===== src/rtl/noc_config_pkg.sv =====
// Shared NoC router configuration: default geometry, flit type encoding and
// the wormhole lock state used by the input buffer.
package noc_config_pkg;

  localparam int FLIT_WIDTH    = 128;
  localparam int VC_COUNT      = 3;
  localparam int BUFFER_DEPTH  = 4;
  localparam int FLIT_TYPE_MSB = FLIT_WIDTH - 1;

  typedef enum logic [1:0] {
    FLIT_HEAD   = 2'b00,
    FLIT_BODY   = 2'b01,
    FLIT_TAIL   = 2'b10,
    FLIT_SINGLE = 2'b11
  } flit_type_e;

  typedef enum logic {
    LOCK_IDLE = 1'b0,
    LOCK_HELD = 1'b1
  } lock_state_e;

  // Index width that stays at least one bit wide for single-entry sets.
  function automatic int idx_width(input int n);
    return (n > 1) ? $clog2(n) : 1;
  endfunction

endpackage


===== src/rtl/noc_vc_fifo.sv =====
// Per-VC synchronous FIFO: head is the oldest stored flit, count is the fill level.
// A push into a full FIFO is only taken when a pop happens in the same cycle.
module noc_vc_fifo #(
  parameter int WIDTH = 128,
  parameter int DEPTH = 4
) (
  input  logic                   clk,
  input  logic                   rst_n,
  input  logic                   push,
  input  logic                   pop,
  input  logic [WIDTH-1:0]       din,
  output logic [WIDTH-1:0]       head,
  output logic [$clog2(DEPTH):0] count,
  output logic                   full,
  output logic                   empty
);

  localparam int PW = $clog2(DEPTH);
  localparam int CW = PW + 1;

  logic [WIDTH-1:0] mem [DEPTH];
  logic [PW-1:0]    rd_ptr;
  logic [PW-1:0]    wr_ptr;
  logic             do_push;
  logic             do_pop;

  assign full    = (count == CW'(DEPTH));
  assign empty   = (count == '0);
  assign do_pop  = pop && !empty;
  assign do_push = push && (!full || do_pop);
  assign head    = mem[rd_ptr];

  always_ff @(posedge clk or negedge rst_n) begin
    if (!rst_n) begin
      rd_ptr <= '0;
      wr_ptr <= '0;
      count  <= '0;
    end else begin
      // DEPTH is a power of two, so the pointers wrap on natural overflow.
      if (do_push) wr_ptr <= wr_ptr + PW'(1);
      if (do_pop)  rd_ptr <= rd_ptr + PW'(1);
      case ({do_push, do_pop})
        2'b10:   count <= count + CW'(1);
        2'b01:   count <= count - CW'(1);
        default: count <= count;
      endcase
    end
  end

  always_ff @(posedge clk) begin
    if (do_push) mem[wr_ptr] <= din;
  end

endmodule


===== src/rtl/noc_vc_input_buffer.sv =====
// Router input port: per-VC flit FIFOs, credit return, round-robin VC selection
// and an optional wormhole lock that keeps a VC selected until its tail leaves.
module noc_vc_input_buffer
  import noc_config_pkg::*;
#(
  parameter int  FLIT_WIDTH   = noc_config_pkg::FLIT_WIDTH,
  parameter int  VC_COUNT     = noc_config_pkg::VC_COUNT,
  parameter int  BUFFER_DEPTH = noc_config_pkg::BUFFER_DEPTH,
  parameter bit  PKT_LOCK     = 1'b1,
  localparam int VCW          = noc_config_pkg::idx_width(VC_COUNT),
  localparam int CW           = $clog2(BUFFER_DEPTH) + 1
) (
  input  logic                     clk,
  input  logic                     rst_n,
  input  logic                     in_valid,
  input  logic [VCW-1:0]           in_vc,
  input  logic [FLIT_WIDTH-1:0]    in_flit,
  output logic                     credit_valid,
  output logic [VCW-1:0]           credit_vc,
  output logic                     out_valid,
  output logic [VCW-1:0]           out_vc,
  output logic [FLIT_WIDTH-1:0]    out_flit,
  input  logic                     out_ready,
  output logic [VC_COUNT*CW-1:0]   vc_occupancy,
  output logic                     err_overflow
);

  logic [VC_COUNT-1:0]   push;
  logic [VC_COUNT-1:0]   pop;
  logic [VC_COUNT-1:0]   full;
  logic [VC_COUNT-1:0]   empty;
  logic [FLIT_WIDTH-1:0] head [VC_COUNT];
  logic [CW-1:0]         count [VC_COUNT];

  lock_state_e    state_q, state_d;
  logic [VCW-1:0] lock_vc_q, lock_vc_d;
  logic [VCW-1:0] rr_q, rr_d;
  logic [VCW-1:0] rr_pick;
  logic [VCW-1:0] sel_vc;
  logic [VCW-1:0] next_vc;
  logic           rr_found;
  logic           sel_valid;
  logic           do_pop;
  logic           in_vc_ok;
  logic           drop;
  flit_type_e     pop_type;

  assign in_vc_ok = (int'(in_vc) < VC_COUNT);
  // A flit that no FIFO accepted is lost: bad VC, or full VC without a same-cycle pop.
  assign drop     = in_valid && (push == '0);

  for (genvar v = 0; v < VC_COUNT; v++) begin : g_vc
    assign push[v] = in_valid && in_vc_ok && (int'(in_vc) == v) && (!full[v] || pop[v]);
    assign pop[v]  = do_pop && (int'(sel_vc) == v);
    assign vc_occupancy[v*CW +: CW] = count[v];

    noc_vc_fifo #(
      .WIDTH (FLIT_WIDTH),
      .DEPTH (BUFFER_DEPTH)
    ) u_fifo (
      .clk   (clk),
      .rst_n (rst_n),
      .push  (push[v]),
      .pop   (pop[v]),
      .din   (in_flit),
      .head  (head[v]),
      .count (count[v]),
      .full  (full[v]),
      .empty (empty[v])
    );
  end

  always_comb begin
    int idx;
    rr_found = 1'b0;
    rr_pick  = '0;
    idx      = 0;
    for (int i = 0; i < VC_COUNT; i++) begin
      idx = int'(rr_q) + i;
      if (idx >= VC_COUNT) idx = idx - VC_COUNT;
      if (!rr_found && !empty[idx]) begin
        rr_found = 1'b1;
        rr_pick  = VCW'(idx);
      end
    end
  end

  // A held lock stalls the port while the locked VC is empty rather than interleaving.
  always_comb begin
    if (PKT_LOCK && (state_q == LOCK_HELD)) begin
      sel_vc    = lock_vc_q;
      sel_valid = !empty[lock_vc_q];
    end else begin
      sel_vc    = rr_pick;
      sel_valid = rr_found;
    end
  end

  assign out_valid = sel_valid;
  assign out_vc    = sel_valid ? sel_vc : '0;
  assign out_flit  = sel_valid ? head[sel_vc] : '0;
  assign do_pop    = sel_valid && out_ready;
  assign pop_type  = flit_type_e'(out_flit[FLIT_WIDTH-1 -: 2]);
  assign next_vc   = (int'(sel_vc) == VC_COUNT - 1) ? '0 : sel_vc + VCW'(1);

  always_comb begin
    state_d   = state_q;
    lock_vc_d = lock_vc_q;
    rr_d      = rr_q;
    if (do_pop) begin
      if (PKT_LOCK) begin
        case (pop_type)
          FLIT_HEAD: begin
            state_d   = LOCK_HELD;
            lock_vc_d = sel_vc;
          end
          FLIT_TAIL, FLIT_SINGLE: begin
            state_d = LOCK_IDLE;
            rr_d    = next_vc;
          end
          default: begin
            state_d = state_q;
          end
        endcase
      end else begin
        rr_d = next_vc;
      end
    end
  end

  always_ff @(posedge clk or negedge rst_n) begin
    if (!rst_n) begin
      state_q      <= LOCK_IDLE;
      lock_vc_q    <= '0;
      rr_q         <= '0;
      credit_valid <= 1'b0;
      credit_vc    <= '0;
      err_overflow <= 1'b0;
    end else begin
      state_q      <= state_d;
      lock_vc_q    <= lock_vc_d;
      rr_q         <= rr_d;
      credit_valid <= do_pop;
      credit_vc    <= do_pop ? sel_vc : '0;
      if (drop) err_overflow <= 1'b1;
    end
  end

endmodule


===== config.mk =====
export PLATFORM = ihp-sg13g2
export DESIGN_NAME = noc_vc_input_buffer
export DESIGN_NICKNAME = d
export VERILOG_FILES = /design/src/rtl/noc_config_pkg.sv /design/src/rtl/noc_vc_fifo.sv /design/src/rtl/noc_vc_input_buffer.sv
export SDC_FILE = /design/constraint.sdc
export NUM_CORES = 1
export LEC_CHECK = 0
export ABC_AREA = 1
export ABC_CLOCK_PERIOD_IN_PS = 2500
export BUFFER_PORTS_ARGS = -buffer_cell sg13g2_buf_2
export CORE_ASPECT_RATIO = 1.75
export CORE_MARGIN = 20
export CORE_UTILIZATION = 52
export DETAILED_ROUTE_END_ITERATION = 16
export PLACE_DENSITY = 0.73
export SYNTH_ARGS = -nofsm -noshare
export SYNTH_HDL_FRONTEND = slang
export SYNTH_SLANG_ARGS = --single-unit

===== constraint.sdc =====
create_clock -name clk -period 2.5 [get_ports clk]
set_clock_uncertainty 0.2 [all_clocks]
set_input_delay 0.125 -clock clk [delete_from_list [all_inputs] [get_ports clk]]
set_output_delay 0.125 -clock clk [all_outputs]
set_load 0.02 [all_outputs]

==> results of run 1 <==
[power breakdown]
| group | total, W | internal [W] | switching (W) |
|---|---|---|---|
| Clock | 0.0222 | 0.0145 | 0.00771 |
| Sequential | 0.0543 | 0.0500 | 0.00432 |
| Combinational | 0.0471 | 0.0199 | 0.0272 |
[worst max-delay path by stage]
stage	slack, ps	endpoint	start
6_report	-300	out_flit[37]	g_vc[2].u_fifo.count[0]
5_1_grt	-640	out_flit[98]	g_vc[2].u_fifo.count[0]
4_1_cts	-310	out_flit[105]	g_vc[0].u_fifo.count[1]
3_5_place_dp	-530	g_vc[1].u_fifo.mem[3][28]	g_vc[0].u_fifo.count[0]
3_3_place_gp	-460	out_flit[21]	g_vc[0].u_fifo.count[0]
2_1_floorplan	490	g_vc[2].u_fifo.mem[1][106]	g_vc[1].u_fifo.count[0]
[flip-flops by register name, indices dropped and copies added, names as in the netlist]
name,flops
credit_vc,2
g_vc.u_fifo.count,9
state_q,1
lock_vc_q,2
g_vc.u_fifo.rd_ptr,6
credit_valid,1
g_vc.u_fifo.wr_ptr,6
rr_q,2
g_vc.u_fifo.mem,1536
err_overflow,1
[cells by family (layout without fill, tap and decap cells)]
| group | count (synthesis) | after routing | share of synthesized area [%] |
|---|---|---|---|
| other | 1 | 1537 | 0.00485 |
| AND/OR/NAND/NOR | 4622 | 4622 | 26.3 |
| AO/OA/AOI/OAI | 1939 | 1939 | 11.8 |
| buffers and inverters | 1564 | 2980 | 10.6 |
| XOR/XNOR | 15 | 15 | 0.145 |
| flip-flops | 1566 | 1566 | 51.2 |
[stage by stage]
stage	power (W)	setup WS, ps
2_1_floorplan	0.0764	491
3_3_place_gp	0.0920	-461
3_5_place_dp	0.0932	-534
4_1_cts	0.119	-314
5_1_grt	0.129	-643
6_report	0.124	-299
[repair_timing]
action,in CTS,in global routing
gates resized for setup,499,661
pin swaps,89,148
endpoints found under the hold margin,1578,146
hold buffers,192,46
setup buffers,65,114
setup endpoints to repair,309,1664
[area by class of cell]
class                           count  area (µm²)  area share [%]
Clock inverter                      1        7.26         0.00379
Sequential cell                  1566       76700            40.1
Timing Repair Buffer             2180       28900            15.1
Clock buffer                      249       11300            5.90
Multi-Input combinational cell   6576       60200            31.5
Antenna cell                        1        5.44         0.00285
Inverter                          550        3010            1.57
Tie cell                         1536       11100            5.83
[cells in the mapped netlist, drive strengths merged]
cell	count	area (µm²)
xor2	6	87.1
nor2b	7	63.5
inv	550	2990
xnor2	9	131
nor2	170	1260
nand4	773	8420
tiehi	1	7.26
nand3	410	3720
nand2	2365	17800
and2	1	9.07
nand2b	762	6910
buf	1014	12800
nor3	134	1220
o21ai	1168	10600
dfrbpq	1566	76700
a21oi	771	7020
[tightest hold or removal path, delay by kind of cell, from the launching register on]
family	cells	cell delay, ps
simple gates	2	80
flops	1	170
[routing by layer]
layer / vias up / GRT usage [%] / part of all wire [%]
Metal5: - / 0 / 0.12
Metal2: 36832 / 37.1 / 52
Metal1: 37917 / - / -
Metal4: 51 / 0.899 / 9.1
Metal3: 4236 / 20.3 / 39
==> metrics.cfg, run 1 <==
[sta]
finalHoldViolations=0
relSlewSlack_pct=79.7
rsz0062_at_grt=yes
drv_fanout=1
fin_crit_sh_pct=112
timing.fmax_mhz=357
tightest_slew_ps=509
setup_ws_ps=-299
drv_slew=0
setup-tns-final_ps=-68270
setup_viol=835
min_period_ps=2800
whs_ps=82.8

[pwr]
p_leak_nw=7420
irDropWorstVdd_mv=30.9
p_per_area_nw_per_um2=646

[die]
die_h_um=750
die_x_um=446
coreArea_um2=286000
dieArea_um2=334000
ios=278
taps=0
initial_utilization_pct=52.3
fp-row-count=187

[clocking]
cts_tree=done
cts_inserted_buffers=245
clock_latency_ps=460
root_buffer=buf_16
cts.htree.levels=5
clkSinkCount=1566
cts.clk_slew.worst_paths_ps=30
clock_path_buffers=4

[placed_design]
numPortBuffers=277
gp_congestion=0.532
dp_hpwl_um=293000
postPlaceCellArea_um2=166000
placed_cells=12041

[worst_hold_path]
min_delay_path_depth=2
hold_path_end=g_vc[0].u_fifo.mem[1][67]
min_from=g_vc[0].u_fifo.mem[1][67]
hold_class=flop to flop

[drt]
wl_metal2_um=201000
vias=79036
drtIter0Drc=6158
wirelength_um=388000
routed_via_density=6.24
wl_per_cell_um=30.6
wl_metal3_um=151000
post-route-drc-count=0
firstDrtPassIters=6
metal4_length_um=35300
drtAntennaViolNets=0

[logic_synthesis]
synth_cell_types=24
ys_seq_area_share_pct=51.2
synth.cell_area_um2=150000
syn_avg_cell_area_um2=15.4
yosys_register_bits=1566
ys.warnings.count=1
syn_inst=9707

[setup_path]
regToRegSetupSlack_ps=-210
critical_path_buf_inv_count=8
worst_setup_path_end_kind=output port
crit_arrival_ps=2470
crit_type=flop to output port
r2r_cells=25
worstReg2RegEnd=g_vc[1].u_fifo.mem[1][125]
cp_max_fo=7
cp_cell_sequence=nor2_2 -> nand2_1 -> nand2_1 -> nand3_1 -> nor2_2 -> nand3_1 -> buf_4 -> nand2_2 -> nand2_2 -> buf_1 -> nand2_2 -> buf_16 -> buf_8 -> buf_16 -> buf_16 -> buf_16 -> a21oi_2 -> nor3_2 -> nor2_1 -> buf_2
crit_cells=20
max_stage_delay_ps=200
crit_top_cell=buf_16
crit_required_ps=2170
cpMaxStageDelayCell=dfrbpq_2
crit_family=simple AND/OR/NAND/NOR gates
critPathLaunchType=flop
r2r-start=g_vc[1].u_fifo.count[0]

[layout]
fin_nets=12789
layout.cells.non_filler=12659
fillerInstances=13506
fin_util_pct=66.8
area_growth_pct=27.7
stdcell_area_um2=191000
layout_common_cells=nand2_1 (2045), dfrbpq_1 (1557), tiehi (1536)
drive_gt1_share_pct=15.9
final_common_cell=nand2_1

[grt]
grt_pass1_wl_um=556000
antenna_found_initial=8
gr-total-overflow=0
track_usage_pct=14.2
grt_max_degree=17
grt_pass1_vias=72591

[run_status]
status=finished, violations left
violations=max-fanout violations, negative setup slack

[job]
drv_cap=0

Power figures use the tool's default switching activity.
==> inputs of run 2 (changes only) <==
Settings changed: SYNTH_HIERARCHICAL set to 1.
==> run 2 against run 1 <==
The run still ends with max-fanout violations, negative setup slack unresolved. Global-route usage down 1.3 points. Wire length fell by 13%. Critical endpoint is now g_vc[0].u_fifo/mem[0][23]. Critical path depth grew 6. Largest cell class unchanged.
==> metrics.cfg, run 2 <==
[run_status]
status=finished, violations left
violations=max-fanout violations, negative setup slack

[clocking]
clock_path_buffers=4  ; unchanged
clkSinkCount=1566  ; unchanged
cts.clk_slew.worst_paths_ps=30  ; about the same
cts_inserted_buffers=245  ; unchanged
clock_latency_ps=450  ; about the same
root_buffer=buf_16
cts_tree=done
cts.htree.levels=5  ; unchanged

[setup_path]
crit_arrival_ps=2890  ; +420 ps
crit_start=g_vc[2].u_fifo/count[1]
crit_top_cell=inv_1
crit_end=g_vc[0].u_fifo/mem[0][23]
regToRegSetupSlack_ps=-290  ; -80 ps
max_stage_delay_ps=180  ; -20 ps
crit_required_ps=2600  ; +430 ps
cp_max_fo=8  ; +1
critPathLaunchType=flop
worstReg2RegEnd=g_vc[0].u_fifo/mem[0][23]
cpMaxStageDelayCell=dfrbpq_1
worst_setup_path_end_kind=flop
r2r_cells=26  ; +4.0%
crit_type=flop to flop
r2r-start=g_vc[2].u_fifo/count[1]

[drt]
wirelength_um=338000  ; -13%
routed_via_density=6.12  ; -2.0%
top_layer=Metal5
wl_per_cell_um=30.0  ; -2.1%
vias=68977  ; -13%
wl_metal2_um=185000  ; -7.8%
drtAntennaViolNets=0  ; unchanged
wl_metal3_um=128000  ; -15%
post-route-drc-count=0  ; unchanged
firstDrtPassIters=5  ; -1
metal4_length_um=23800  ; -33%
drtIter0Drc=5169  ; -16%

[placed_design]
numPortBuffers=277  ; unchanged
dp_hpwl_um=257000  ; -12%
gp_congestion=0.531  ; about the same
placed_cells=10707  ; -11%

[layout]
final_common_cell=dfrbpq_1
regMostFlops=g_vc.u_fifo/mem
area_growth_pct=27.4
drive_gt1_share_pct=22.6  ; +6.8 points
largest_reg_flops=1536  ; unchanged
layout.cells.non_filler=11268  ; -11%
fin_nets=11397  ; -11%
layout_common_cells=dfrbpq_1 (1561), o21ai_1 (1544), tiehi (1536)
reg.largest.list=g_vc.u_fifo/mem (1536), g_vc.u_fifo/count (9)

[sta]
tightest_slew_ps=337  ; -172 ps
drv_fanout=1  ; unchanged
whs_ps=84.1  ; +1.28 ps
setup_viol=1600  ; +92%
setup_ws_ps=-287  ; +12.0 ps
drv_slew=0  ; unchanged
timing.fmax_mhz=359  ; +0.43%
min_period_ps=2790  ; -12.0 ps
fin_crit_sh_pct=111  ; -0.48 points
finalHoldViolations=0  ; unchanged
relSlewSlack_pct=86.5  ; +6.9 points
rsz0062_at_grt=yes

[pwr]
p_per_area_nw_per_um2=616  ; -4.8%
irDropWorstVdd_mv=18.8  ; -39%
p_leak_nw=7240  ; -2.4%

[worst_hold_path]
hold_class=flop to flop
min_from=err_overflow

[grt]
gr-total-overflow=0  ; unchanged
grt_pass1_vias=64879  ; -11%
track_usage_pct=12.9  ; -1.3 points
grt_pass1_wl_um=490000  ; -12%
antenna_found_initial=6  ; -2
grt_max_degree=17  ; unchanged

[logic_synthesis]
syn_inst=8238  ; -15%
synth_top_area_share_pct=53.4  ; +2.2 points
syn_avg_cell_area_um2=17.4  ; +13%
yosysMostFrequentCell=dfrbpq_1
synth_area_leaders=dfrbpq_1 (53%), o21ai_1 (9.8%), nand2_2 (8.0%)
synth.top_cells.by_count=dfrbpq_1 (1566), o21ai_1 (1544), nand2_1 (1397)
synth.cell_area_um2=144000  ; -4.1%
synth_top_cell_by_area=dfrbpq_1
yosys_register_bits=1566  ; unchanged
synth_cell_types=30  ; +25%
ys.flop_type=dfrbpq_1
ys.warnings.count=6  ; +5
ys_seq_area_share_pct=53.4  ; +2.2 points

[die]
taps=0  ; unchanged
ios=278  ; unchanged
coreArea_um2=275000  ; -4.1%
die_h_um=735  ; -2.0%
dieArea_um2=321000  ; -3.8%
die_x_um=437  ; -1.9%
fp-row-count=183  ; -2.1%
initial_utilization_pct=52.3  ; about the same

[job]
drv_cap=0  ; unchanged

[run 2: per-stage QoR]
step / cell area, µm² / setup TNS (ps) / util (%) / worst slack (ps) / total power [W]
after detailed placement: 160000 / -13110 / 58.1 / -409 / 0.0853
after global routing: 183000 / -502870 / 66.6 / -630 / 0.117
after global placement: 160000 / -1080 / 58.1 / -49.1 / 0.0842
final: 183000 / -211110 / 66.6 / -287 / 0.113
after CTS: 176000 / -189680 / 64.0 / -373 / 0.111
after floorplan: 155000 / 0 / - / 43.9 / 0.0717
[run 2: kinds of logic after synthesis]
family / synth area share (%)
AND/OR/NAND/NOR: 16.1
XOR/XNOR: 0.131
other: 0.0152
flip-flops: 53.4
AO/OA/AOI/OAI: 19.2
buffers and inverters: 11.1
[run 2: where the power goes]
part	switching (W)	internal [W]
sequential	0.00455	0.0485
combinational	0.0214	0.0160
clock	0.00770	0.0145
total	0.0336	0.0790
[run 2: worst max-delay path: cells and delay by family (launching register included)]
| family | cells | cell delay (ps) |
|---|---|---|
| AO/OA/AOI/OAI | 4 | 430 |
| buffers and inverters | 13 | 1170 |
| flip-flops | 1 | 180 |
| AND/OR/NAND/NOR | 9 | 670 |
[run 2: cell type report]
class | count | area [µm²]
Multi-Input combinational cell | 5560 | 51400
Sequential cell | 1566 | 76700
Clock inverter | 1 | 7.26
Clock buffer | 249 | 11300
Tie cell | 1536 | 11100
Antenna cell | 2 | 10.9
Inverter | 438 | 2450
Timing Repair Buffer | 1916 | 29900
Fill cell | 12717 | 91700
[run 2: worst min-delay path by stage]
stage                                  to  slack (ps)  cells after the start
3_3_place_gp    g_vc[1].u_fifo/mem[2][65]          80                      2
3_5_place_dp                 err_overflow          80                      1
6_report                     err_overflow          80                      1
5_1_grt        g_vc[0].u_fifo/mem[1][123]           1                      4
4_1_cts        g_vc[2].u_fifo/mem[0][104]         0.6                      4
2_1_floorplan                credit_valid          20                      0
[run 2: repair_timing]
| action | in CTS | in global routing |
|---|---|---|
| hold buffers | 145 | 41 |
| setup endpoints to repair | 705 | 1667 |
| pin swaps | 71 | 118 |
| setup buffers | 65 | 80 |
| endpoints found under the hold margin | 1575 | 329 |
| gates resized for setup | 267 | 461 |
[run 2: routing by layer]
metal | up-vias | track usage, %
Metal1 | 33661 | -
Metal2 | 32352 | 34.7
Metal3 | 2948 | 17.9
Metal4 | 16 | 0.718
Metal5 | - | 0
==> inputs of run 3 (changes only) <==
Settings changed: ABC_CLOCK_PERIOD_IN_PS 2500 to 2900.
Clock period 2.5 ns to 2.9 ns, I/O delays scaled along.
==> run 3 against run 2 <==
The flow still finishes with violations (max-fanout violations, negative setup slack). First-iteration DRC count shrank 7.4%. Clock power shrank 14%. Critical path depth grew 7. Via count shrank 3.0%. Global-route usage shrank 0.33 points. Clock-buffer cell count is the same. Combinational power shrank 22%. Highest routed layer unchanged. Critical path type unchanged. Worst hold slack gained 1.3 ps. Cell area shrank 7.2%. Core utilization shrank 4.8 points. Cell count shrank 2.3%. Non-clock buffer count shrank 264.
==> metrics.cfg, run 3 (synthesized netlist as in run 2, its figures left out) <==
[setup_path]
r2r-start=g_vc[1].u_fifo/count[0]
crit_type=flop to flop
crit_required_ps=3010  ; +410 ps
critPathLaunchType=flop
crit_start=g_vc[1].u_fifo/count[0]
crit_arrival_ps=3040  ; +150 ps
cpMaxStageDelayCell=dfrbpq_1
max_stage_delay_ps=180  ; about the same
crit_top_cell=buf_1
cp_max_fo=4  ; -4
worst_setup_path_end_kind=flop

[placed_design]
placed_cells=10538  ; -1.6%
pre_cts_ws_ps=-9.67  ; +399 ps
gp_congestion=0.527  ; -0.73%
dp_hpwl_um=253000  ; -1.6%
numPortBuffers=277  ; unchanged

[die]
die_h_um=735  ; unchanged
taps=0  ; unchanged
initial_utilization_pct=52.3  ; unchanged
die_x_um=437  ; unchanged
fp-row-count=183  ; unchanged
dieArea_um2=321000  ; unchanged
coreArea_um2=275000  ; unchanged
ios=278  ; unchanged

[sta]
setup_viol=18  ; -99%
setup_ws_ps=-28.5  ; +258 ps
min_period_ps=2930  ; +142 ps
relSlewSlack_pct=84.6  ; -1.9 points
fin_crit_sh_pct=101  ; -10 points
whs_ps=85.3  ; +1.29 ps
tightest_slew_ps=385  ; +47.6 ps
timing.fmax_mhz=341  ; -4.8%
drv_slew=0  ; unchanged
finalHoldViolations=0  ; unchanged
setup-tns-final_ps=-168  ; +210940 ps
rsz0062_at_grt=yes
drv_fanout=1  ; unchanged

[layout]
final_common_cell=dfrbpq_1
fin_nets=11133  ; -2.3%
largest_reg_flops=1536  ; unchanged
reg.largest.list=g_vc.u_fifo/mem (1536), g_vc.u_fifo/count (9)
drive_gt1_share_pct=18.9  ; -3.7 points
layout.cells.non_filler=11005  ; -2.3%
regMostFlops=g_vc.u_fifo/mem
layout_common_cells=dfrbpq_1 (1561), o21ai_1 (1544), tiehi (1536)
area_growth_pct=18.2

[clocking]
cts_tree=done
clkSinkCount=1566  ; unchanged
cts_inserted_buffers=245  ; unchanged
cts.clk_slew.worst_paths_ps=20  ; about the same
root_buffer=buf_16
cts.htree.levels=5  ; unchanged
clock_path_buffers=4  ; unchanged
clock_latency_ps=450  ; about the same

[drt]
wirelength_um=325000  ; -3.6%
routed_via_density=6.08  ; -0.66%
drtIter0Drc=4788  ; -7.4%
wl_per_cell_um=29.6  ; -1.3%
drtAntennaViolNets=0  ; unchanged
post-route-drc-count=0  ; unchanged
vias=66921  ; -3.0%
firstDrtPassIters=7  ; +2

[pwr]
total_power_w=0.0938  ; -17%
irDropWorstVdd_mv=27.5  ; +46%
switching_power_w=0.0282  ; -16%
p_int_w=0.0656  ; -17%
p_per_area_nw_per_um2=553  ; -10%
p_clk_share_pct=20.3  ; +0.6 points
seq_power_share_pct=48.7  ; +1.6 points
comb_power_share_pct=31.0  ; -2.2 points
p_sw_share_pct=30.1  ; +0.20 points
p_leak_nw=7660  ; +5.8%

[grt]
grt_pass1_wl_um=477000  ; -2.6%
top_usage_layer=Metal2
grt_max_degree=17  ; unchanged
grt_util_metal2_pct=32.7  ; -1.9 points
gr-total-overflow=0  ; unchanged
grt_use_metal4_pct=0.746  ; +0.028 points
grt_pass1_vias=64147  ; -1.1%
track_usage_pct=12.6  ; -0.33 points
globalRoutemetal3Util_pct=18.2  ; +0.32 points
antenna_found_initial=10  ; +4

[run_status]
status=finished, violations left
violations=max-fanout violations, negative setup slack

[worst_hold_path]
hold_class=flop to flop
min_from=g_vc[1].u_fifo/mem[2][49]

[job]
drv_cap=0  ; unchanged

## run 3: cell type report
| type | count | area (µm²) |
|---|---|---|
| diodes | 3 | 16.3 |
| clock buffers | 249 | 11300 |
| clock inverters | 1 | 7.26 |
| fillers | 13943 | 105000 |
| inverters | 438 | 2450 |
| multi-input cells | 5560 | 51300 |
| flip-flops and latches | 1566 | 76700 |
| tie cells | 1536 | 11100 |
| repair buffers | 1652 | 16900 |
## run 3: metrics by stage
stage               utilization [%]  instance area, µm²
floorplan                         -              155000
global placement               55.9              154000
detailed placement             55.9              154000
CTS                            61.0              168000
global route                   61.8              170000
finish                         61.8              170000
## run 3: path summary, 6_finish.rpt
check / end / slack [ps] / cells past startpoint
max in group asynchronous: g_vc[0].u_fifo/count[2] / 1730 / 4
max reg2reg: g_vc[1].u_fifo/wr_ptr[1] / -30 / 33
max: g_vc[1].u_fifo/wr_ptr[1] / -30 / 33
min reg2reg: g_vc[1].u_fifo/mem[2][49] / 90 / 2
min: g_vc[1].u_fifo/mem[2][49] / 90 / 2
min in group asynchronous: rr_q[0] / 440 / 3
## run 3: worst max-delay path, delay by kind of cell (launching register included)
kind	cells	cell delay [ps]
and+or+nand+nor	5	380
DFF	1	180
buffers and inverters	27	1920
AOI/OAI and AO/OA	1	100
## run 3: power by group through the flow
stage	Sequential (W)	Clock (W)	Combinational (W)
CTS	0.0456	0.0191	0.0270
finish	0.0456	0.0191	0.0291
floorplan	0.0446	0	0.0171
global placement	0.0455	0	0.0256
detailed placement	0.0458	0	0.0262
global route	0.0462	0.0199	0.0319
## run 3: what timing repair did
action,CTS,global route
setup buffers,7,71
hold buffers,136,1
gates resized for setup,87,270
endpoints found under the hold margin,1577,1
pin swaps,11,81
endpoints found under the setup margin,126,762
## run 3: routing by layer
| metal | part of all wire, % | routed length (µm) |
|---|---|---|
| Metal4 | 6.4 | 20800 |
| Metal3 | 40 | 129000 |
| Metal2 | 54 | 175000 |
| Metal5 | 0.14 | 444 |
